**config.mk**
```make
export PLATFORM = ihp-sg13g2
export DESIGN_NAME = mips_mc_control
export DESIGN_NICKNAME = d
export VERILOG_FILES = /design/src/rtl/mips_mc_pkg.sv /design/src/rtl/mips_mc_control_alu_decoder.sv /design/src/rtl/mips_mc_control.sv
export SDC_FILE = /design/constraint.sdc
export NUM_CORES = 1
export LEC_CHECK = 0
export BUFFER_PORTS_ARGS = -buffer_cell sg13g2_buf_1
export CORE_AREA = 20 20 83 86
export CTS_CLUSTER_SIZE = 6
export DETAILED_ROUTE_END_ITERATION = 6
export DIE_AREA = 0 0 103 106
export SKIP_LAST_GASP = 1
export SYNTH_ARGS = -nofsm -noshare
export SYNTH_HDL_FRONTEND = slang
export SYNTH_SLANG_ARGS = --single-unit
export TNS_END_PERCENT = 50
```
**constraint.sdc**
```tcl
create_clock -name clk -period 1 [get_ports clk]
set_clock_uncertainty 0.2 [all_clocks]
set_input_delay 0.05 -clock clk [delete_from_list [all_inputs] [get_ports clk]]
set_output_delay 0.05 -clock clk [all_outputs]
set_load 0.005 [all_outputs]
```
**src/rtl/mips_mc_pkg.sv**
```systemverilog
// mips_mc_pkg: shared states, opcode/funct fields and ALU codes for the multi-cycle MIPS control.
// MC_CTRL_ILLEGAL_TRAP_EN adds the TRAP state.
package mips_mc_pkg;
  typedef enum logic [3:0] {
    S_FETCH, S_DECODE, S_MEMADR, S_MEMRD, S_MEMWB, S_MEMWR,
    S_EXECUTE, S_ALUWB, S_BRANCH, S_ADDIEX, S_ADDIWB, S_JUMP
`ifdef MC_CTRL_ILLEGAL_TRAP_EN
    , S_TRAP
`endif
  } state_e;
  localparam logic [5:0] OP_RTYPE = 6'b000000;
  localparam logic [5:0] OP_LW    = 6'b100011;
  localparam logic [5:0] OP_SW    = 6'b101011;
  localparam logic [5:0] OP_BEQ   = 6'b000100;
  localparam logic [5:0] OP_ADDI  = 6'b001000;
  localparam logic [5:0] OP_J     = 6'b000010;
  localparam logic [5:0] F_ADD = 6'b100000;
  localparam logic [5:0] F_SUB = 6'b100010;
  localparam logic [5:0] F_AND = 6'b100100;
  localparam logic [5:0] F_OR  = 6'b100101;
  localparam logic [5:0] F_SLT = 6'b101010;
  localparam logic [3:0] ALU_AND = 4'b0000;
  localparam logic [3:0] ALU_OR  = 4'b0001;
  localparam logic [3:0] ALU_ADD = 4'b0010;
  localparam logic [3:0] ALU_SUB = 4'b0110;
  localparam logic [3:0] ALU_SLT = 4'b0111;
  localparam logic [1:0] ALUOP_ADD   = 2'b00;
  localparam logic [1:0] ALUOP_SUB   = 2'b01;
  localparam logic [1:0] ALUOP_FUNCT = 2'b10;
  // Idle code: states that do not use the ALU drive ALUControl to 0000
  localparam logic [1:0] ALUOP_NONE  = 2'b11;
  function automatic logic insn_illegal(input logic [5:0] op, input logic [5:0] funct);
    logic op_ok, fn_ok;
    op_ok = op inside {OP_RTYPE, OP_LW, OP_SW, OP_BEQ, OP_ADDI, OP_J};
    fn_ok = funct inside {F_ADD, F_SUB, F_AND, F_OR, F_SLT};
    return !op_ok || (op == OP_RTYPE && !fn_ok);
  endfunction
endpackage

```
**src/rtl/mips_mc_control_alu_decoder.sv**
```systemverilog
// alu_decoder: maps the FSM's ALUOp and the instruction Funct field to the ALU control code.
module alu_decoder
  import mips_mc_pkg::*;
(
  input  logic [1:0] alu_op,
  input  logic [5:0] funct,
  output logic [3:0] alu_control
);
  logic [3:0] funct_code;
  always_comb begin
    funct_code = funct == F_ADD ? ALU_ADD :
                 funct == F_SUB ? ALU_SUB :
                 funct == F_OR  ? ALU_OR  :
                 funct == F_SLT ? ALU_SLT : ALU_AND;
    alu_control = alu_op == ALUOP_ADD   ? ALU_ADD :
                  alu_op == ALUOP_SUB   ? ALU_SUB :
                  alu_op == ALUOP_FUNCT ? funct_code : ALU_AND;
  end
endmodule

```
**src/rtl/mips_mc_control.sv**
```systemverilog
// mips_mc_control: Moore FSM sequencing multi-cycle MIPS instructions and driving datapath controls.
// MC_CTRL_ILLEGAL_TRAP_EN: illegal instructions lock in TRAP with Illegal=1 until reset.
module mips_mc_control
  import mips_mc_pkg::*;
(
  input  logic       clk,
  input  logic       reset,
  input  logic [5:0] Op,
  input  logic [5:0] Funct,
  input  logic       Zero,
  output logic       IorD,
  output logic       MemWrite,
  output logic       IRWrite,
  output logic       RegDst,
  output logic       MemtoReg,
  output logic       RegWrite,
  output logic       ALUSrcA,
  output logic [1:0] ALUSrcB,
  output logic [1:0] PCSrc,
  output logic [3:0] ALUControl,
  output logic       PCEn,
  output logic       Illegal
);
  state_e state_q, state_d;
  logic [1:0] alu_op;
  logic pc_write, branch, mem_write, ir_write, reg_write, illegal;
  state_e decode_next;
  always_ff @(posedge clk or posedge reset)
    if (reset) state_q <= S_FETCH;
    else state_q <= state_d;
  always_comb begin
    illegal = insn_illegal(Op, Funct);
    decode_next = (Op == OP_LW || Op == OP_SW) ? S_MEMADR :
                  Op == OP_RTYPE ? S_EXECUTE :
                  Op == OP_BEQ   ? S_BRANCH :
                  Op == OP_ADDI  ? S_ADDIEX : S_JUMP;
`ifdef MC_CTRL_ILLEGAL_TRAP_EN
    if (illegal) decode_next = S_TRAP;
`else
    if (illegal) decode_next = S_FETCH;
`endif
    case (state_q)
      S_FETCH:   state_d = S_DECODE;
      S_DECODE:  state_d = decode_next;
      S_MEMADR:  state_d = Op == OP_LW ? S_MEMRD : S_MEMWR;
      S_MEMRD:   state_d = S_MEMWB;
      S_EXECUTE: state_d = S_ALUWB;
      S_ADDIEX:  state_d = S_ADDIWB;
`ifdef MC_CTRL_ILLEGAL_TRAP_EN
      S_TRAP:    state_d = S_TRAP;
`endif
      default:   state_d = S_FETCH;
    endcase
  end
  always_comb begin
    IorD = 1'b0;
    mem_write = 1'b0;
    ir_write = 1'b0;
    RegDst = 1'b0;
    MemtoReg = 1'b0;
    reg_write = 1'b0;
    ALUSrcA = 1'b0;
    ALUSrcB = 2'b00;
    PCSrc = 2'b00;
    pc_write = 1'b0;
    branch = 1'b0;
    alu_op = ALUOP_NONE;
    case (state_q)
      S_FETCH: begin
        ir_write = 1'b1;
        pc_write = 1'b1;
        ALUSrcB = 2'b01;
        alu_op = ALUOP_ADD;
      end
      S_DECODE: begin
        ALUSrcB = 2'b11;
        alu_op = ALUOP_ADD;
      end
      S_MEMADR, S_ADDIEX: begin
        ALUSrcA = 1'b1;
        ALUSrcB = 2'b10;
        alu_op = ALUOP_ADD;
      end
      S_MEMRD: IorD = 1'b1;
      S_MEMWB: begin
        MemtoReg = 1'b1;
        reg_write = 1'b1;
      end
      S_MEMWR: begin
        IorD = 1'b1;
        mem_write = 1'b1;
      end
      S_EXECUTE: begin
        ALUSrcA = 1'b1;
        alu_op = ALUOP_FUNCT;
      end
      S_ALUWB: begin
        RegDst = 1'b1;
        reg_write = 1'b1;
      end
      S_BRANCH: begin
        ALUSrcA = 1'b1;
        PCSrc = 2'b01;
        branch = 1'b1;
        alu_op = ALUOP_SUB;
      end
      S_ADDIWB: reg_write = 1'b1;
      S_JUMP: begin
        PCSrc = 2'b10;
        pc_write = 1'b1;
      end
      default: ;
    endcase
  end
  alu_decoder u_alu_decoder (
    .alu_op(alu_op),
    .funct(Funct),
    .alu_control(ALUControl)
  );
  // Write enables are masked while reset is high so an aborted instruction cannot commit
  assign MemWrite = mem_write & ~reset;
  assign IRWrite = ir_write & ~reset;
  assign RegWrite = reg_write & ~reset;
  assign PCEn = ~reset & (pc_write | (branch & Zero));
`ifdef MC_CTRL_ILLEGAL_TRAP_EN
  assign Illegal = state_q == S_TRAP;
`else
  assign Illegal = 1'b0;
`endif
endmodule

```
==> results of run 1 <==
-- synth_stat cells, drive strengths merged --
cell / count / area, sq um
nand2: 8 / 58.06
a22oi: 3 / 32.55
a21o: 2 / 25.40
a21oi: 6 / 54.43
nand4: 3 / 32.66
and3: 2 / 25.40
o21ai: 2 / 18.14
xor2: 2 / 29.03
inv: 5 / 27.22
or3: 1 / 12.70
mux2: 2 / 36.29
nor4: 2 / 21.77
dfrbpq: 4 / 196.0
nand3b: 1 / 12.70
nor2: 12 / 87.09
and2: 3 / 27.22
xnor2: 1 / 14.52
buf: 5 / 41.73
nand2b: 4 / 41.73
nand3: 5 / 45.36
nor2b: 3 / 27.22
nor3: 10 / 105.2
tielo: 1 / 7.258
a221oi: 2 / 29.03
-- report_power, final --
group	internal, W	switching (W)
logic	0.000315	0.000276
registers	0.000273	0.0000323
clock network	0.0000584	0.0000386
total	0.000646	0.000347
-- cells by family after synthesis --
family,count (synthesis),share of synthesized area (%)
other cells,1,0.7195
xor+xnor,3,4.317
mux,2,3.598
buf+inv,10,6.835
simple gates,54,49.29
flops,4,19.43
compound gates,15,15.82
-- per-stage QoR --
step	power [W]	setup TNS, ns	hold WS (ns)
after global placement	0.0007057	0	0.1086
final	0.0009930	-0.6463	0.01902
after CTS	0.0009187	-0.7085	0.01186
after detailed placement	0.0007131	0	0.1120
after global routing	0.001055	-1.477	0.05310
after floorplan	0.0005222	0	-0.07279
-- per-layer routing --
metal | global-route usage (%) | wire length, microns
Metal5 | 0 | 0
Metal4 | 0 | 31
Metal3 | 5.267 | 1167
Metal2 | 11.45 | 1912
-- critical path, cell delays in order, from the launching register on --
cell	delay [ns]
dfrbpq_2	0.20
buf_8	0.09
nor3_2	0.10
buf_1	0.09
nand3b_1	0.08
a21o_1	0.11
o21ai_1	0.08
-- worst max-delay path by stage --
stage / cells after the start / slack (ns) / from / endpoint
floorplan: 4 / 0.04 / state_q[3] / state_q[1]
global placement: 5 / 0.001 / state_q[1] / PCSrc[1]
detailed placement: 4 / 0.002 / state_q[1] / state_q[1]
CTS: 5 / -0.07 / state_q[1] / RegWrite
global route: 5 / -0.13 / state_q[1] / IRWrite
finish: 6 / -0.07 / state_q[1] / state_q[1]
-- what timing repair did --
action / CTS / global route
hold buffers: 0 / 0
gates resized for setup: 25 / 15
endpoints found under the setup margin: 15 / 17
pin swaps: 3 / 5
setup buffers: 4 / 3
-- layout make-up --
class	count	area, sq um	share of cell area, %
multi-input cells	74	805.6	50.98
repair buffers	54	499.0	31.57
flip-flops and latches	4	203.2	12.86
inverters	5	30.84	1.952
clock buffers	3	27.22	1.722
tie cells	2	14.52	0.9185
==> results by group, run 1 <==
Clock tree
  • CTS Buf Count: 3
  • CTS tree: done
  • Clk sinks: 4
  • Clock Path Buffers: 2
  • Worst-skew pair later-pin latency: 0.14 ns
  • Clock Pin Slew Worst Setup and Hold Paths: 0.03 ns
  • CTS root buf: buf_2
  • H-tree levels: 1

Synth
  • Sequential cell area fraction in the yosys report: about a fifth
  • Post-synth cell types: 27
  • Yosys warns: 1
  • Mapped Cells: 89
  • Syn Area/Cell: 11.33 sq um
  • #FFs+latches synth: 4
  • Netlist Area Pre-Place: 1009 sq um

Cells and area
  • Most frequent cells in the layout: buf_1, buf_2, nor2_1, nor3_2, nand2_1
  • Area Growth Syn to Fin: 56.65%
  • Post-Layout Cell Count: 142
  • Commonest non-fill, non-tap cell in the layout: buf_1
  • Final Cell Area: 1580 sq um
  • Nets: 159
  • Share of cells above drive strength 1: 31.69%
  • Final Core Density: 41.88%
  • Max reg flops: 4
  • Top reg by flops: state_q
  • Antenna diodes: 0
  • Number of fill cells: roughly 250
  • Biggest regs: state_q (4)

Detailed routing
  • Total Wirelength: 3111 microns
  • Via density: about 5.4
  • Routed Antenna Nets: 0
  • Drt wl/cell: 21.91 microns
  • Detailed Routing Iterations Pass 1: 4
  • # DRC: 0
  • Initial DRC Count: 53
  • Via count: about 770

Place
  • GP Congestion: 0.5644
  • Placed cells: roughly 130
  • Hpwl dp: 2516 microns
  • Placed cell area: 1328 sq um
  • Place WS: about 0.0022 ns
  • IO buf count: 29

Die
  • Initial Utilization: between 20% and 30%
  • Die Y: 106 microns
  • Core area: between 3000 and 4000 sq um
  • Die Wd: 103 microns
  • Die ar.: 10,920 sq um
  • Ports: 32
  • # rows: 16
  • Number of tapcells: 0

Critical path
  • R2R Path End: state_q[1]
  • Req. time, crit path: ~0.8 ns
  • CP Launch Type: flop
  • Worst Reg-to-Reg Cells: 6
  • Critical path class: reg2reg
  • Critical-path maximum fanout: 4
  • Critical Path End Type: flop
  • Arrival time at the worst endpoint: 0.88 ns
  • FF-to-FF setup slack: -0.07 ns
  • RR Startpoint: state_q[1]

Timing
  • Final worst-path cycle share: 107.0%
  • Relative slew slack: 93.26%
  • Post-layout min period: 1.070 ns
  • Worst Max-Slew Pin Slew: 0.1690 ns
  • Fmax: just over 900 MHz
  • Max-fanout violation count: 0
  • Final setup fails: 13
  • Final Worst Setup Slack: -0.07040 ns
  • RSZ-0062 raised after global routing: yes
  • Max-slew violations: 0
  • Fin. Hold Viols: 0

Power and ir drop
  • Pleak: 143.5 nW
  • Pwr dens: 628.3 nW/um^2
  • Worst VDD drop: 2.850 mV

Hold path
  • Cells on Worst Hold Path: 4
  • Hold Path Origin: Op[5]
  • Hold Path Class: in2reg
  • Hold Path Sink: state_q[3]

Status
  • Failing checks: setup timing
  • Status: complete, but fails checks

Job
  • Max-cap violations: 0

Global routing
  • Total track usage: 3.940%
  • First-pass GRT wire length: 4687 microns
  • Grt ovf: 0
  • Largest net degree at the start of global routing: 8
  • Number of global-route vias before repair: 758
  • Initial antenna violation count: 0
Note: power is estimated with default switching activity, not from simulation.
==> run 2: changes to the inputs <==
--- a/config.mk
+++ b/config.mk
@@ -13,5 +13,6 @@
 export SKIP_LAST_GASP = 1
 export SYNTH_ARGS = -nofsm -noshare
 export SYNTH_HDL_FRONTEND = slang
+export SYNTH_HIERARCHICAL = 1
 export SYNTH_SLANG_ARGS = --single-unit
 export TNS_END_PERCENT = 50
==> results by group, run 2 <==
Synth
  • #FFs+latches synth: 4
  • Top post-synthesis cells by count: nand2_1, o21ai_1, nor2_1
  • Mux share of post-synthesis cell area: approximately 1.7%
  • XOR/XNOR Fraction of Synth Area: roughly 1.3%
  • Netlist Area Pre-Place: 1087 sq um
  • Post-synth top flop: dfrbpq_1
  • Yosys warns: 4
  • Compound-Gate Fraction of Synth Area: around a fifth
  • Post-synth cell types: 28
  • Sequential cell area fraction in the yosys report: between 10% and 20%
  • Cell taking the most area after synthesis: dfrbpq_1
  • Main combinational cell family by area after synthesis: simple AND/OR/NAND/NOR gates
  • Syn Area/Cell: 10.87 sq um
  • Syn nets: around 120
  • Mapped Cells: 100
  • Top cells by area, synth: dfrbpq_1, o21ai_1, nand2_1
  • Simple-Gate Fraction of Synth Area: between 40% and 50%
  • Top cell type's share of synthesized area: 18.03%

Clock tree
  • Clk sinks: 4
  • CTS Buf Count: 3
  • H-tree levels: 1
  • Clock Path Buffers: 2
  • CTS tree: done
  • Worst-skew pair later-pin latency: roughly 0.14 ns
  • Clock Pin Slew Worst Setup and Hold Paths: 0.03 ns
  • CTS root buf: buf_2

Critical path
  • RR Startpoint: state_q[1]
  • Crit path depth: 5
  • Largest stage delay, worst path: 0.20 ns
  • CP Launch Type: flop
  • Critical-path maximum fanout: 5
  • Req. time, crit path: 0.75 ns
  • Arrival time at the worst endpoint: between 0.9 and 1 ns
  • Worst Reg-to-Reg Cells: 6
  • Critical Path End Type: primary output
  • Cell family with most CP delay: simple AND/OR/NAND/NOR gates
  • CP Buf/Inv Count: 1
  • Critical path class: reg2out
  • R2R Path End: state_q[2]
  • FF-to-FF setup slack: -0.14 ns
  • CP max stage cell: dfrbpq_2
  • Worst path cell trace: nand2b_1, nand3_1, nand3b_1, o21ai_1, buf_1

Cells and area
  • Most frequent cells in the layout: buf_1, buf_2, o21ai_1, nor2_1
  • Top reg by flops: state_q
  • Area Growth Syn to Fin: 49.25%
  • Commonest non-fill, non-tap cell in the layout: buf_1
  • Max reg flops: 4
  • Nets: 179
  • Number of fill cells: 266
  • Antenna diodes: 0
  • Share of cells above drive strength 1: 20.37%
  • Biggest regs: state_q (4)
  • Post-Layout Cell Count: 162
  • Final Core Density: 42.98%

Die
  • Initial Utilization: between 20 and 30%
  • Die ar.: 10,920 sq um
  • Ports: 32
  • Number of tapcells: 0
  • # rows: 16
  • Die Wd: 103 microns
  • Die Y: 106 microns
  • Core area: ~3800 sq um

Status
  • Failing checks: hold timing, setup timing
  • Status: complete, but fails checks

Global routing
  • Largest net degree at the start of global routing: 7
  • Number of global-route vias before repair: 859
  • Initial antenna violation count: 0
  • Grt ovf: 0
  • Total track usage: 4.084%
  • First-pass GRT wire length: 4932 microns

Timing
  • Max-fanout violation count: 0
  • Max-slew violations: 0
  • Fin. Hold Viols: 2
  • Final setup fails: 17
  • Post-layout min period: 1.181 ns
  • Fmax: 847.0 MHz
  • Min Hold Slack: -0.02519 ns
  • Relative slew slack: between 90 and 100%
  • Worst Max-Slew Pin Slew: 0.2148 ns
  • RSZ-0062 raised after global routing: yes
  • Final worst-path cycle share: 118.1%
  • Final Worst Setup Slack: -0.1806 ns

Power and ir drop
  • Flop pwr share: 27.3%
  • Pwr dens: 715.5 nW/um^2
  • Pleak: between 100 and 150 nW
  • Sw Share: 37.04%
  • Switching pwr: between 0.0004 and 0.0005 W
  • Int Power: around 0.00073 W
  • Combinational Power Share: 64.1%
  • Tot Pwr: about 0.0012 W
  • Clk pwr share: 8.6%
  • Worst VDD drop: approximately 8.5 mV

Place
  • IO buf count: 29
  • Hpwl dp: approximately 2600 microns
  • Placed cells: 151
  • GP Congestion: approximately 0.55

Detailed routing
  • Detailed Routing Iterations Pass 1: 4
  • Drt wl/cell: a little under 20 microns
  • Routed Antenna Nets: 0
  • Initial DRC Count: 53
  • # DRC: 0
  • Total Wirelength: between 3000 and 4000 microns
  • Routed wl Metal3: 1349 microns
  • Metal4 wire len: between 20 and 30 microns
  • Via density: about 5.2
  • Wl on Metal2: between 1500 and 2000 microns
  • Via count: 838

Job
  • Max-cap violations: 0

Hold path
  • Hold Path Sink: state_q[2]
  • Cells on Worst Hold Path: 4
  • Hold Path Origin: Op[0]
  • Hold Path Class: in2reg
-- run 2: routing by layer --
layer	GRT usage, %	share of wire [%]	up-vias
Metal5	0	0	-
Metal4	0	0.80	0
Metal3	6.419	43	14
Metal2	10.53	56	361
Metal1	-	-	463
-- run 2: what timing repair did --
item	CTS	global route
pin swaps	3	9
hold endpoints to repair	2	1
resized for setup	10	17
endpoints found under the setup margin	17	18
setup buffers	4	4
-- run 2: area by class of cell --
type / count / area [sq um] / area share, %
flip-flops and latches: 4 / 203.2 / 12.53
multi-input cells: 79 / 783.8 / 48.32
repair buffers: 65 / 540.7 / 33.33
tie cells: 2 / 14.52 / 0.8949
clock buffers: 3 / 27.22 / 1.678
inverters: 9 / 52.62 / 3.244
-- run 2: cell families (layout without fill, tap and decap cells) --
family	count (synthesis)	in the layout
other cells	2	2
flops	4	4
mux	1	1
compound gates	21	21
xor+xnor	1	1
simple gates	56	56
buf+inv	15	77
-- run 2: worst max path at each step --
stage	start	to	slack, ns
floorplan	state_q[2]	state_q[2]	0.001
global placement	Funct[2]	state_q[2]	-0.04
detailed placement	state_q[1]	ALUControl[2]	-0.10
CTS	state_q[0]	ALUControl[2]	-0.20
global route	state_q[3]	RegWrite	-0.27
finish	state_q[0]	ALUControl[2]	-0.18
-- run 2: worst min-delay path: cells and delay by family --
kind,cells,cell delay [ns]
AND/OR/NAND/NOR,2,0.11
AO/OA/AOI/OAI,1,0.05
buffers and inverters,1,0.07
-- run 2: stage by stage --
stage	instance area [sq um]	hold slack, ns	setup slack (ns)	setup TNS, ns
after detailed placement	1430	0.1166	-0.1023	-0.4968
after global routing	1622	-0.01450	-0.2717	-3.404
after global placement	1430	0.1179	-0.03736	-0.2102
after CTS	1510	-0.02590	-0.2007	-2.033
final	1622	-0.02519	-0.1806	-2.044
after floorplan	1127	-0.07279	0.0009793	0
-- run 2: power by group through the flow --
stage,logic [W],clock network (W),registers [W]
after floorplan,0.000388,0,0.000306
after global placement,0.000540,0,0.000315
after detailed placement,0.000552,0,0.000316
after CTS,0.000591,0.0000972,0.000317
after global routing,0.000825,0.000108,0.000324
final,0.000744,0.0000994,0.000317
==> run 3: changes to the inputs <==
--- a/config.mk
+++ b/config.mk
@@ -5,11 +5,12 @@
 export SDC_FILE = /design/constraint.sdc
 export NUM_CORES = 1
 export LEC_CHECK = 0
-export BUFFER_PORTS_ARGS = -buffer_cell sg13g2_buf_1
 export CORE_AREA = 20 20 83 86
 export CTS_CLUSTER_SIZE = 6
 export DETAILED_ROUTE_END_ITERATION = 6
 export DIE_AREA = 0 0 103 106
+export DONT_BUFFER_PORTS = 1
+export HOLD_SLACK_MARGIN = 0.08
 export SKIP_LAST_GASP = 1
 export SYNTH_ARGS = -nofsm -noshare
 export SYNTH_HDL_FRONTEND = slang
==> results by group, run 3 (synthesized netlist as in run 2, its figures left out) <==
Cells and area
  • Biggest regs: state_q (4)
  • Nets: between 150 and 200
  • Number of fill cells: 254
  • Share of cells above drive strength 1: 23.24%
  • Antenna diodes: 0
  • Most frequent cells in the layout: buf_1, o21ai_1, nand2_1, buf_2, dlygate4sd3_1
  • Post-Layout Cell Count: 142
  • Area Growth Syn to Fin: 45.74%
  • Commonest non-fill, non-tap cell in the layout: buf_1
  • Max reg flops: 4
  • Top reg by flops: state_q

Timing
  • Min Hold Slack: -0.1232 ns
  • Worst Max-Slew Pin Slew: 0.2241 ns
  • Final setup fails: 13
  • Final Worst Setup Slack: -0.1182 ns
  • RSZ-0062 raised after global routing: yes
  • Final worst-path cycle share: 111.8%
  • Relative slew slack: 91.06%
  • Post-layout min period: roughly 1.1 ns
  • Fin. Hold Viols: 3
  • Fmax: 894.3 MHz
  • Max-fanout violation count: 0
  • Max-slew violations: 0

Die
  • Initial Utilization: 28.80%
  • Ports: 32
  • Die Y: approximately 110 microns
  • Number of tapcells: 0
  • Core area: 3774 sq um
  • Die ar.: 10,920 sq um
  • # rows: 16
  • Die Wd: 103 microns

Detailed routing
  • # DRC: 0
  • Total Wirelength: 3373 microns
  • Via density: roughly 5.8
  • Detailed Routing Iterations Pass 1: 4
  • Via count: 827
  • Initial DRC Count: 64
  • Routed Antenna Nets: 0
  • Drt wl/cell: about 24 microns

Power and ir drop
  • Clk pwr share: 8.8%
  • Flop pwr share: 29.9%
  • Worst VDD drop: 6.625 mV
  • Pwr dens: 684.9 nW/um^2
  • Combinational Power Share: roughly three fifths
  • Switching pwr: approximately 0.00041 W
  • Sw Share: 38.16%
  • Int Power: between 0.0006 and 0.0007 W
  • Pleak: between 100 and 150 nW

Critical path
  • Arrival time at the worst endpoint: ~0.87 ns
  • Critical Path End Type: primary output
  • Critical path class: reg2out
  • Req. time, crit path: 0.75 ns
  • CP Launch Type: flop
  • Critical-path maximum fanout: 5

Clock tree
  • Worst-skew pair later-pin latency: between 0.1 and 0.15 ns
  • H-tree levels: 1
  • CTS root buf: buf_2
  • Clock Path Buffers: 2
  • CTS tree: done
  • Clk sinks: 4
  • CTS Buf Count: 3
  • Clock Pin Slew Worst Setup and Hold Paths: about 0.030 ns

Global routing
  • Metal3 capacity usage during global routing: roughly 6.3%
  • Initial antenna violation count: 0
  • Largest net degree at the start of global routing: 7
  • Grt ovf: 0
  • Number of global-route vias before repair: 779
  • Metal4 Use GR: 0%
  • Metal2 usage: between 10% and 20%
  • First-pass GRT wire length: 5032 microns
  • Total track usage: under 10%
  • Layer carrying the most global-route usage: Metal2

Job
  • Max-cap violations: 0

Place
  • GP Congestion: 0.5537
  • Hpwl dp: between 2000 and 3000 microns
  • IO buf count: 0
  • Place WS: -0.09723 ns
  • Placed cells: ~120

Status
  • Failing checks: hold timing, setup timing
  • Status: complete, but fails checks

Hold path
  • Hold Path Class: in2reg
run 3: changes by cell type in the layout (fill, tap and decap cells not counted), moves of 3 or more:
cell           delta
buf_1            -24
buf_2             -6
dlygate4sd3_1     +8
nor2b_1           -3
nor2b_2           +3
run 3: stage by stage:
step | utilization [%] | hold WS, ns | power, W | instance area, sq um | setup TNS [ns]
6_report | 41.97 | -0.1232 | 0.001085 | 1584 | -0.8981
2_1_floorplan | - | -0.07279 | 0.0006943 | 1127 | 0
5_1_grt | 41.97 | -0.1329 | 0.001162 | 1584 | -1.811
3_5_place_dp | 31.25 | -0.06045 | 0.0007956 | 1179 | -0.3954
3_3_place_gp | 31.25 | -0.06073 | 0.0007770 | 1179 | -0.3082
4_1_cts | 40.10 | -0.1157 | 0.001049 | 1513 | -1.237
run 3: what timing repair did:
item / 4_1_cts / 5_1_grt
setup buffers: 9 / 4
hold buffers: 9 / 2
endpoints found under the hold margin: 15 / 7
gates resized for setup: 19 / 9
pin swaps: 4 / 11
endpoints found under the setup margin: 14 / 16
run 3: power groups by stage:
stage / Sequential [W] / Combinational, W / Clock [W]
after floorplan: 0.000306 / 0.000388 / 0
after global routing: 0.000329 / 0.000726 / 0.000108
after CTS: 0.000320 / 0.000630 / 0.0000981
final: 0.000324 / 0.000665 / 0.0000959
after global placement: 0.000315 / 0.000462 / 0
after detailed placement: 0.000318 / 0.000477 / 0
run 3: critical path: stages, from the launching register on:
cell	delay, ns
dfrbpq_2	0.22
inv_4	0.04
nand2_2	0.03
nand3_1	0.09
nand3b_1	0.19
o21ai_1	0.17
run 3: final timing paths:
| path | from | end | slack [ns] | cells after the start |
|---|---|---|---|---|
| worst max-delay path | state_q[1] | ALUControl[2] | -0.12 | 5 |
| worst min-delay path | Op[1] | state_q[2] | -0.12 | 3 |
| worst max register to register | state_q[1] | state_q[3] | -0.09 | 5 |
| worst min register to register | state_q[0] | state_q[0] | 0.22 | 2 |
| max in group asynchronous | reset | state_q[0] | 0.12 | 2 |
| min in group asynchronous | reset | state_q[1] | 0.46 | 2 |
run 3: routing by layer:
layer	vias up	routed length (microns)
Metal1	420	-
Metal2	384	1895
Metal3	23	1387
Metal4	0	91
Metal5	-	0
run 3: area by class of cell:
class                           instances  area, sq um  area share, %
Timing Repair Buffer                   45        462.7          29.21
Clock buffer                            3        27.22          1.718
Inverter                                9        56.25          3.551
Sequential cell                         4        203.2          12.83
Multi-Input combinational cell         79        820.1          51.78
Tie cell                                2        14.52         0.9164
